### config.mk
export PLATFORM = asap7
export DESIGN_NAME = led_fade_driver
export DESIGN_NICKNAME = d
export VERILOG_FILES = /design/src/rtl/led_fade_driver.sv
export SDC_FILE = /design/constraint.sdc
export NUM_CORES = 1
export LEC_CHECK = 0
export BUFFER_PORTS_ARGS = -buffer_cell BUFx3_ASAP7_75t_R
export CAP_MARGIN = 20
export CORE_AREA = 2 2 9.1 16.2
export CORNER = TC
export CTS_CLUSTER_DIAMETER = 40
export DETAILED_ROUTE_END_ITERATION = 10
export DIE_AREA = 0 0 11.1 18.2
export PLACE_DENSITY = 0.71
export SLEW_MARGIN = 20
export SYNTH_ARGS = -nofsm -noshare
export SYNTH_HDL_FRONTEND = slang
export SYNTH_SLANG_ARGS = --single-unit
### constraint.sdc
# times in ps, capacitances in fF
create_clock -name clk -period 430 [get_ports clk]
set_input_delay 21.5 -clock clk [delete_from_list [all_inputs] [get_ports clk]]
set_output_delay 21.5 -clock clk [all_outputs]
set_load 5 [all_outputs]
### src/rtl/led_fade_driver.sv
// PWM output stage for the LED sequencer: each channel's brightness ramps toward
// its on/off target in fixed steps, so pattern changes appear as crossfades.
module led_fade_driver #(
    parameter int NUM_LED  = 4,
    parameter int PWM_BITS = 8,
    parameter int STEP     = 32,
    parameter int STEP_DIV = 2
) (
    input  logic               clk,
    input  logic               rst,
    input  logic               en,
    input  logic [NUM_LED-1:0] led_in,
    output logic [NUM_LED-1:0] led_out,
    output logic               busy
);

    localparam int PCNT_W = (STEP_DIV > 1) ? $clog2(STEP_DIV) : 1;

    localparam logic [PWM_BITS-1:0] MAX_V     = '1;
    localparam logic [PWM_BITS:0]   MAX_EXT   = {1'b0, MAX_V};
    localparam logic [PWM_BITS:0]   STEP_V    = (PWM_BITS+1)'(STEP);
    localparam logic [PCNT_W-1:0]   PCNT_LAST = PCNT_W'(STEP_DIV - 1);

    logic [PWM_BITS-1:0] cnt_q, cnt_d;
    logic [PCNT_W-1:0]   pcnt_q, pcnt_d;
    logic [NUM_LED-1:0]  led_in_q;
    logic [NUM_LED-1:0]  led_out_q, led_out_d;
    logic                busy_q, busy_d;
    logic [PWM_BITS-1:0] level_q [NUM_LED];
    logic [PWM_BITS-1:0] level_d [NUM_LED];
    logic [PWM_BITS:0]   up_sum  [NUM_LED];
    logic [PWM_BITS:0]   dn_diff [NUM_LED];
    logic                step_tick;

    assign step_tick = (cnt_q == MAX_V) && (pcnt_q == PCNT_LAST);

    // Disabling the driver parks both counters at zero so re-enable restarts a full period.
    always_comb begin
        cnt_d  = '0;
        pcnt_d = '0;
        if (en) begin
            cnt_d  = cnt_q + PWM_BITS'(1);
            pcnt_d = pcnt_q;
            if (cnt_q == MAX_V) begin
                pcnt_d = (pcnt_q == PCNT_LAST) ? '0 : pcnt_q + PCNT_W'(1);
            end
        end
    end

    // NOTE: every signal gets a default before any branch, otherwise always_comb infers a latch.
    always_comb begin
        busy_d    = 1'b0;
        led_out_d = '0;
        for (int i = 0; i < NUM_LED; i++) begin
            up_sum[i]  = {1'b0, level_q[i]} + STEP_V;
            dn_diff[i] = {1'b0, level_q[i]} - STEP_V;
            level_d[i] = level_q[i];
            if (!en) begin
                level_d[i] = '0;
            end else if (step_tick) begin
                // One extra bit lets both directions saturate instead of wrapping.
                if (led_in_q[i] && level_q[i] != MAX_V) begin
                    level_d[i] = (up_sum[i] > MAX_EXT) ? MAX_V : up_sum[i][PWM_BITS-1:0];
                end else if (!led_in_q[i] && level_q[i] != '0) begin
                    level_d[i] = dn_diff[i][PWM_BITS] ? '0 : dn_diff[i][PWM_BITS-1:0];
                end
            end
            if (level_d[i] != (led_in_q[i] ? MAX_V : '0)) begin
                busy_d = 1'b1;
            end
            // Full level bypasses the compare so the pin never blinks low at the wrap.
            led_out_d[i] = en && (level_q[i] == MAX_V || level_q[i] > cnt_q);
        end
    end

    // NOTE: state uses non-blocking assignments, and the level array is explicitly
    // cleared on reset because a mid-ramp reset must discard every channel's level.
    always_ff @(posedge clk) begin
        if (rst) begin
            cnt_q     <= '0;
            pcnt_q    <= '0;
            led_in_q  <= '0;
            led_out_q <= '0;
            busy_q    <= 1'b0;
            for (int i = 0; i < NUM_LED; i++) begin
                level_q[i] <= '0;
            end
        end else begin
            cnt_q     <= cnt_d;
            pcnt_q    <= pcnt_d;
            led_in_q  <= led_in;
            led_out_q <= led_out_d;
            busy_q    <= busy_d;
            for (int i = 0; i < NUM_LED; i++) begin
                level_q[i] <= level_d[i];
            end
        end
    end

    assign led_out = led_out_q;
    assign busy    = busy_q;

endmodule

==> impl_metrics.yaml, run 1 <==
floorplanning:
  die_area_um2: 202
  io_pins: 12
  coreArea_um2: 98.6
  die-height_um: 18.2
  floorplan.initialDensity: 0.528
  die_x_um: 11.1
  rows: 52
timing:
  maxSlewViolCount: 0
  clock_skew_ps: 4.21
  min_period_over_period: 0.880
  tns_ps: 0
  finalHoldViolations: 0
  timing.slew.headroom: 0.620
  worstMarginPinSlew_ps: 122
  worst_slack_ps: 51.7
  rsz0062_at_grt: "no"
  fmax_ghz: 2.64
  setup-violations-final: 0
  period_needed_ps: 378
power_and_ir_drop:
  power.total_mw: 0.251
  p_per_area_mw_per_mm2: 4460
  leakagePower_nw: 55.1
  ir_worst_vdd_v: 0.00212
critical_path:
  arrival_ps: 436
  path_cells: "OR2x2, OR3x1, BUFx3, OR5x1, OA21x2, OR5x1, OA22x2, OA31x2"
  crit_required_ps: 488
  path_common_cell: "OR5x1"
  crit_buf_inv: 1
  critPathLaunchType: "flop"
  critPathTopFamily: "simple AND/OR/NAND/NOR gates"
  crit_path_max_incr_delay_ps: 63
  critPathKind: "flop to flop"
  cp_slowest_cell: "DFFHQNx1"
  critPathCaptureType: "flop"
  path_max_fanout: 9
route:
  antenna_left: 0
  drc: 0
  wl_m3_um: 575
  drt_iter0_drc: 47
  vias: 4024
  routedWlPerCell_um: 1.96
  dr.pass1.iters: 3
  m4_length_um: 90
  routed_wl_um: 1070
  vias_per_cell: 7.37
  m2_length_um: 387
clock_network:
  tritoncts: "done"
  path_clk_slew_ps: 30
  cts_setup_buffers: 0
  cts_resized: 0
  worstSkewPairLatency_ps: 60
  clockBufferDepth: 2
  cts.sinks: 50
  cts.htree.levels: 2
  cts-root-buf: "BUFx4"
  numCtsBuffers: 5
cells_and_area:
  drive_gt1_frac: 0.333
  layout.nets: 448
  fin_area_um2: 56.3
  area_delta_synth_final_pct: 8.33
  post-route-util: 0.571
  diodes: 0
logic_synthesis:
  synth_nets: 440
  synth-main-ff-cell: "DFFHQNx1"
  synth_cells: 433
  ys_top_cells_by_area: "DFFHQNx1 28%, OA21x2 5.9%, AND3x1 5.2%, INVx1 4.3%, NOR2x1 4.2%"
  yosys.area.top_type: "DFFHQNx1"
  async_reset_ff_frac: 0
  yosysUniqueCellTypes: 39
  synth_area_um2: 52.0
  yosysMostFrequentCell: "INVx1"
  yosysSeqAreaShare: 0.280
  ys_ff_latch: 50
  ys_warn_count: 1
  yosysTopAreaCellShare: 0.280
  synth.avg_cell_area_um2: 0.120
  ys_top_cells_by_count: "51 x INVx1, 50 x DFFHQNx1, 31 x AND3x1, 30 x OA21x2, 28 x BUFx2"
placed_design:
  io_buffer_count: 11
  dpl_cell_area_um2: 54.5
  post-dp-hpwl_um: 801
  place_congestion: 0.558
  place_ws_ps: 59.2
grt:
  track_usage: 0.0659
  gr-total-overflow: 0
  grt_pass1_vias: 3639
  grt_pass1_wl_um: 1760
  grt_start_max_net_pins: 20
job:
  max_cap_violations: 0
min_path:
  min_path_type: "primary input to flop"
outcome:
  outcome: "finished, final reports clean"
==> path summary, 6_finish.rpt <==
kind / startpoint / end / slack [ps] / cells past startpoint
setup reg to reg: pcnt_q / busy / 52 / 8
setup / recovery: pcnt_q / busy / 52 / 8
hold reg to reg: level_q[2][1] / level_q[2][1] / 60 / 1
hold / removal: rst / level_q[2][0] / 6 / 3
==> through the flow <==
step                      hold slack [ps]  instances
after floorplan                      27.5        433
final                                5.62        546
after CTS                            5.49        546
after global routing                 4.63        546
after global placement               42.9        528
after detailed placement             43.0        528
==> logic make-up after synthesis <==
| group | count (synthesis) | share of synthesized area |
|---|---|---|
| compound gates | 118 | 0.290 |
| simple gates | 173 | 0.316 |
| fa+ha+maj | 4 | 0.0101 |
| buf+inv | 86 | 0.0967 |
| flops | 50 | 0.280 |
| xor+xnor | 2 | 0.00617 |
==> layout make-up <==
| type | count | area, µm² |
|---|---|---|
| Fill cell | 535 | 42.2 |
| Multi-Input combinational cell | 297 | 32.4 |
| Sequential cell | 50 | 14.6 |
| Tap cell | 104 | 3.03 |
| Timing Repair Buffer | 36 | 3.00 |
| Inverter | 51 | 2.23 |
| Clock buffer | 7 | 1.02 |
| Clock inverter | 1 | 0.0729 |
==> layout by cell type (no fill, tap or decap), types with 7 or more instances in the layout <==
cell type and instances:
OR4x1 10, DFFHQNx1 50, AOI21x1 10, BUFx3 26, OR2x2 12, AO21x1 17
AND3x1 31, BUFx2 11, OR3x1 17, OAI21x1 7, OA21x2 30, AND2x2 24
INVx1 51, OR5x1 17, OA211x2 12, NAND2x1 23, NOR2x1 25
==> sequential cells by signal, summed over array words and instances, names as in the netlist <==
register / count
led_out: 4
pcnt_q: 1
cnt_q: 8
led_in_q: 4
busy: 1
level_q: 32
==> power by group <==
group | leakage (nW) | total, mW | switching, mW | internal [mW]
Sequential | 11.0 | 0.139 | 0.00201 | 0.137
Clock | 1.46 | 0.0933 | 0.0458 | 0.0475
Combinational | 42.7 | 0.0184 | 0.0104 | 0.00798
Total | 55.1 | 0.251 | 0.0583 | 0.193
==> worst register-to-register path, delay by kind of cell (launching register included) <==
| family | cells | stage delay [ps] |
|---|---|---|
| AND/OR/NAND/NOR | 4 | 199 |
| AO/OA/AOI/OAI | 3 | 79 |
| flip-flops | 1 | 63 |
| buffers and inverters | 1 | 36 |
==> what timing repair did <==
action,CTS,global route
hold endpoints to repair,17,0
setup endpoints to repair,0,0
hold buffers,10,0
==> metal layers <==
| layer | track usage | vias up | part of all wire |
|---|---|---|---|
| M1 | - | 1568 | - |
| M4 | 0.0155 | 20 | 0.084 |
| M2 | 0.138 | 2167 | 0.36 |
| M7 | 0 | - | 0 |
| M3 | 0.146 | 269 | 0.54 |
| M6 | 0 | 0 | 0 |
| M5 | 0.0150 | 0 | 0.017 |
No activity file was read; power rests on OpenSTA's default activity.
==> run 2, diff against run 1 <==
Settings changed: PLACE_DENSITY 0.71 to unset, PLACE_DENSITY_LB_ADDON set to 0.25.
==> run 2 against run 1 <==
First-iteration DRC count increased to 4.0 times the previous value. Utilization rose by 0.22 points. Power is 4.2% higher. Clock skew increased by 0.055 ps. Critical path type unchanged. Critical path depth did not move. Maximum frequency decreased by 5.8%. Non-clock buffer count unchanged. Highest routed layer unchanged. Via count rose by 2.9%. Final cell count did not move.
==> impl_metrics.yaml, run 2 (synthesis gave the netlist of run 1 again) <==
outcome:
  outcome: "finished, final reports clean"
critical_path:
  critPathKind: "flop to flop"
  path_max_fanout: 8
  critPathLaunchType: "flop"
  arrival_ps: 459
  critPathCaptureType: "flop"
  crit_required_ps: 487
timing:
  fmax_ghz: 2.49
  worstMarginPinSlew_ps: 118
  clock_skew_ps: 4.26
  min_period_over_period: 0.934
  timing.slew.headroom: 0.631
  rsz0062_at_grt: "no"
  period_needed_ps: 401
  setup-violations-final: 0
  maxSlewViolCount: 0
  finalHoldViolations: 0
  tns_ps: 0
  fin_hold_ws_ps: 5.58
route:
  routedWlPerCell_um: 2.05
  m2_length_um: 374
  antenna_left: 0
  wl_m3_um: 620
  drc: 0
  vias_per_cell: 7.58
  m4_length_um: 104
  routed_wl_um: 1120
  vias: 4139
  dr.pass1.iters: 4
  drt_iter0_drc: 186
power_and_ir_drop:
  ir_worst_vdd_v: 0.00166
  leakagePower_nw: 55.6
  p_per_area_mw_per_mm2: 4630
floorplanning:
  coreArea_um2: 98.6
  floorplan.initialDensity: 0.528
  die_x_um: 11.1
  io_pins: 12
  die_area_um2: 202
  die-height_um: 18.2
  rows: 52
cells_and_area:
  layout.nets: 448
  area_delta_synth_final_pct: 8.75
  largest_reg_flops: 32
  most-common-layout-cells: "51 x INVx1, 50 x DFFHQNx1, 31 x AND3x1"
  multi_input_area_um2: 32.4
  final_common_cell: "INVx1"
  drive_gt1_frac: 0.333
  diodes: 0
  regArea_um2: 14.6
  top_register: "level_q"
  reg_top3: "level_q x32, cnt_q x8"
  n_fill_cell: 544
grt:
  grt_pass1_vias: 3641
  gr-total-overflow: 0
  track_usage: 0.0671
  grt_start_max_net_pins: 20
  grt_pass1_wl_um: 1780
placed_design:
  io_buffer_count: 11
  place_congestion: 0.576
  post-dp-hpwl_um: 825
clock_network:
  cts-root-buf: "BUFx4"
  numCtsBuffers: 5
  clockBufferDepth: 2
  worstSkewPairLatency_ps: 60
  cts.sinks: 50
  path_clk_slew_ps: 30
  cts.htree.levels: 2
  tritoncts: "done"
min_path:
  min_path_type: "primary input to flop"
job:
  max_cap_violations: 0
==> run 2: cell count changes in the layout (fill, tap and decap cells not counted) <==
| cell | before | now |
|---|---|---|
| BUFx3 | 26 | 25 |
| INVx5 | 0 | 1 |
| INVx3 | 1 | 0 |
| BUFx6f | 0 | 1 |
| BUFx2 | 11 | 10 |
| BUFx10 | 0 | 1 |
==> run 2: per-stage QoR <==
| step | utilization | setup slack [ps] | cells | area, µm² | power, mW |
|---|---|---|---|---|---|
| after floorplan | - | 61.5 | 433 | 52.0 | 0.159 |
| after global routing | 0.574 | 21.8 | 546 | 56.5 | 0.268 |
| after CTS | 0.574 | 33.2 | 546 | 56.5 | 0.262 |
| after global placement | 0.554 | 45.4 | 528 | 54.6 | 0.162 |
| after detailed placement | 0.554 | 38.8 | 528 | 54.6 | 0.162 |
| final | 0.574 | 28.5 | 546 | 56.5 | 0.262 |
==> run 2: final timing paths <==
path / slack [ps] / end / cells past startpoint / from
hold / removal: 6 / level_q[1][0] / 3 / rst
setup reg to reg: 29 / busy / 8 / cnt_q[2]
hold reg to reg: 59 / level_q[2][1] / 1 / level_q[2][1]
setup / recovery: 29 / busy / 8 / cnt_q[2]
==> run 2: layer usage <==
metal | vias up | GRT usage | share of wire
M7 | - | 0 | 0
M3 | 310 | 0.154 | 0.55
M5 | 0 | 0.0156 | 0.020
M1 | 1568 | - | -
M2 | 2236 | 0.139 | 0.33
M4 | 25 | 0.0109 | 0.093
M6 | 0 | 0 | 0
==> run 2: area by class of cell <==
cell class / instances / area share
multi-input cells: 297 / 0.573
flip-flops and latches: 50 / 0.258
repair buffers: 36 / 0.0542
well taps: 104 / 0.0536
inverters: 51 / 0.0395
clock buffers: 7 / 0.0204
clock inverters: 1 / 0.00181
==> run 2: timing repair <==
item	4_1_cts	5_1_grt
resized for setup	0	0
hold endpoints to repair	17	0
hold buffers	10	0
setup buffers	0	0
==> run 2: worst max-delay path, cell delays in order (launching register included) <==
cell,delay (ps)
DFFHQNx1,59
OR4x1,63
OR3x1,57
BUFx3,36
OR5x1,58
OA21x2,25
OR5x1,46
OA22x2,29
OA31x2,24
==> run 2: power breakdown <==
group | leakage (nW) | internal (mW) | switching (mW)
clock | 1.75 | 0.0555 | 0.0484
combinational | 42.9 | 0.00798 | 0.0104
sequential | 11.0 | 0.137 | 0.00208
==> run 3, diff against run 2 <==
Settings changed: ABC_AREA set to 1, CELL_PAD_IN_SITES_DETAIL_PLACEMENT set to 0, CELL_PAD_IN_SITES_GLOBAL_PLACEMENT set to 1, CORE_AREA 2 2 9.1 16.2 to 2 2 10 18, DIE_AREA 0 0 11.1 18.2 to 0 0 12 20, SKIP_LAST_GASP set to 1.
==> run 3 against run 2 <==
Final area grew 17%. Power shrank 0.36%. Hold slack gained 1.2 ps. Wire length grew 20%. Register-to-register slack gained 6 ps. Global-route usage grew 0.053 points. Sequential power is essentially flat. Largest cell class unchanged. Largest power group unchanged. Highest routed layer unchanged.
==> impl_metrics.yaml, run 3 <==
placed_design:
  post-dp-hpwl_um: 1110
  io_buffer_count: 11
  dpl_cell_area_um2: 64.5
  place_congestion: 0.622
clock_network:
  clockBufferDepth: 2
  worstSkewPairLatency_ps: 61
  cts_resized: 0
  numCtsBuffers: 5
  cts.sinks: 50
  cts-root-buf: "BUFx4"
  cts.htree.levels: 2
  tritoncts: "done"
  path_clk_slew_ps: 31
timing:
  finalHoldViolations: 0
  timing.slew.headroom: 0.455
  min_period_over_period: 0.919
  maxSlewViolCount: 0
  fmax_ghz: 2.53
  setup-violations-final: 0
  worstMarginPinSlew_ps: 175
  tns_ps: 0
  rsz0062_at_grt: "no"
  clock_skew_ps: 4.18
  period_needed_ps: 395
critical_path:
  cp_num_cells: 12
  arrival_ps: 442
  path_max_fanout: 15
  critPathCaptureType: "flop"
  path_cells: "INVx8, NAND3x2, NOR3x2, BUFx3, AO21x1, NAND2x1, NOR2x1, NAND3x1, NOR2x1, NOR2x1, NOR2x1, AOI21x1"
  crit_buf_inv: 2
  crit_start: "cnt_q[3]"
  crit_required_ps: 477
  crit_path_max_incr_delay_ps: 88
  timing.rr.start: "cnt_q[3]"
  reg2reg_slack_ps: 35
  reg2reg_to: "busy"
  r2r_cells: 12
  critPathLaunchType: "flop"
  crit_end: "busy"
  critPathTopFamily: "simple AND/OR/NAND/NOR gates"
  cp_slowest_cell: "DFFHQNx1"
  critPathKind: "flop to flop"
  path_common_cell: "NOR2x1"
floorplanning:
  coreArea_um2: 124
  die_x_um: 12
  die_area_um2: 240
  io_pins: 12
  rows: 58
  floorplan.initialDensity: 0.493
  die-height_um: 20
logic_synthesis:
  synth_nets: 545
  yosys.area.top_type: "DFFHQNx1"
  synth-adder-area-share: 0.00428
  ys_ff_latch: 50
  synth_cells: 538
  synth.avg_cell_area_um2: 0.114
  ys_top_cells_by_area: "DFFHQNx1 24%, NOR2x1 11%, NAND2x1 11%, AOI21x1 7.6%, OAI21x1 6.9%"
  async_reset_ff_frac: 0
  synth_comb_area_leader: "simple AND/OR/NAND/NOR gates"
  yosysMostFrequentCell: "NOR2x1"
  synth-main-ff-cell: "DFFHQNx1"
  ys_warn_count: 1
  synth_compound_area_frac: 0.273
  ys_top_cells_by_count: "78 x NOR2x1, 75 x NAND2x1, 67 x INVx1, 50 x DFFHQNx1, 40 x AOI21x1"
  synth_area_um2: 61.3
  synth-simple-area-share: 0.390
  synth_xor_area_frac: 0
  yosysUniqueCellTypes: 38
  yosysTopAreaCellShare: 0.238
  yosysSeqAreaShare: 0.238
power_and_ir_drop:
  switchingPower_mw: 0.0654
  power_frac_comb: 0.086
  ir_worst_vdd_v: 0.00180
  clkPwrFrac: 0.382
  p_int_mw: 0.195
  power_switching_share: 0.251
  power_frac_seq: 0.532
  p_per_area_mw_per_mm2: 3930
  leakagePower_nw: 61.4
route:
  routedWlPerCell_um: 2.01
  routed_wl_um: 1350
  wl_m3_um: 858
  m2_length_um: 407
  vias: 4285
  m4_length_um: 48
  antenna_left: 0
  drt_iter0_drc: 110
  vias_per_cell: 6.39
  drc: 0
  dr.pass1.iters: 3
cells_and_area:
  final_common_cell: "NOR2x1"
  drive_gt1_frac: 0.200
  area_delta_synth_final_pct: 8.35
  top_register: "level_q"
  reg_top3: "level_q x32, cnt_q x8"
  diodes: 0
  most-common-layout-cells: "78 x NOR2x1, 75 x NAND2x1, 67 x INVx1"
  fin_area_um2: 66.4
  largest_reg_flops: 32
  layout.nets: 561
grt:
  track_usage: 0.0676
  grt_start_max_net_pins: 23
  grt_pass1_wl_um: 2090
  grt_pass1_vias: 4115
  gr-total-overflow: 0
job:
  max_cap_violations: 0
min_path:
  min_path_type: "primary input to flop"
outcome:
  outcome: "finished, final reports clean"
## run 3: final cells by class
type	count	area (µm²)
Clock buffer	7	1.06
Sequential cell	50	14.6
Inverter	73	3.40
Tap cell	116	3.38
Clock inverter	1	0.117
Multi-Input combinational cell	389	40.9
Timing Repair Buffer	35	2.92
Fill cell	721	57.9
## run 3: what timing repair did
item                                   CTS  global route
endpoints found under the hold margin   17             0
setup endpoints to repair                0             0
setup buffers                            0             0
hold buffers                            10             0
## run 3: worst min-delay path by stage
stage                     cells past startpoint       from            end  slack [ps]
after floorplan                               1        rst  level_q[1][2]          19
after global placement                        2  led_in[2]    led_in_q[2]          44
after detailed placement                      2  led_in[2]    led_in_q[2]          44
after CTS                                     3        rst           busy           4
after global routing                          3        rst           busy           6
final                                         3        rst           busy           7
## run 3: cells by family (layout without fill, tap and decap cells)
logic type	after synthesis	count (layout)
AOI/OAI and AO/OA	143	143
adders and majority gates	2	2
buffers and inverters	99	116
DFF	50	50
and+or+nand+nor	244	244
## run 3: metal layers
metal  share of wire  GRT usage
M7                 0          0
M3              0.64      0.182
M2              0.30      0.110
M6                 0          0
M4             0.036    0.00780
M5             0.024     0.0180
## run 3: power groups by stage
stage / sequential, mW / combinational, mW / clock (mW)
6_report: 0.139 / 0.0225 / 0.0996
5_1_grt: 0.139 / 0.0236 / 0.105
4_1_cts: 0.139 / 0.0225 / 0.102
3_5_place_dp: 0.145 / 0.0209 / 0
3_3_place_gp: 0.145 / 0.0210 / 0
2_1_floorplan: 0.144 / 0.0175 / 0
## run 3: metrics by stage
stage          hold slack [ps]   util  cells  worst slack (ps)  total power, mW
2_1_floorplan             18.9      -    538              73.5            0.162
6_report                  6.78  0.534    671              35.0            0.261
3_3_place_gp              43.9  0.519    653              46.0            0.166
4_1_cts                   4.08  0.534    671              37.3            0.263
5_1_grt                   5.80  0.534    671              19.5            0.267
3_5_place_dp              44.2  0.519    653              40.6            0.166
## run 3: worst min-delay path, delay by kind of cell
kind	cells	cell delay (ps)
buffers and inverters	2	44
AOI/OAI and AO/OA	1	14
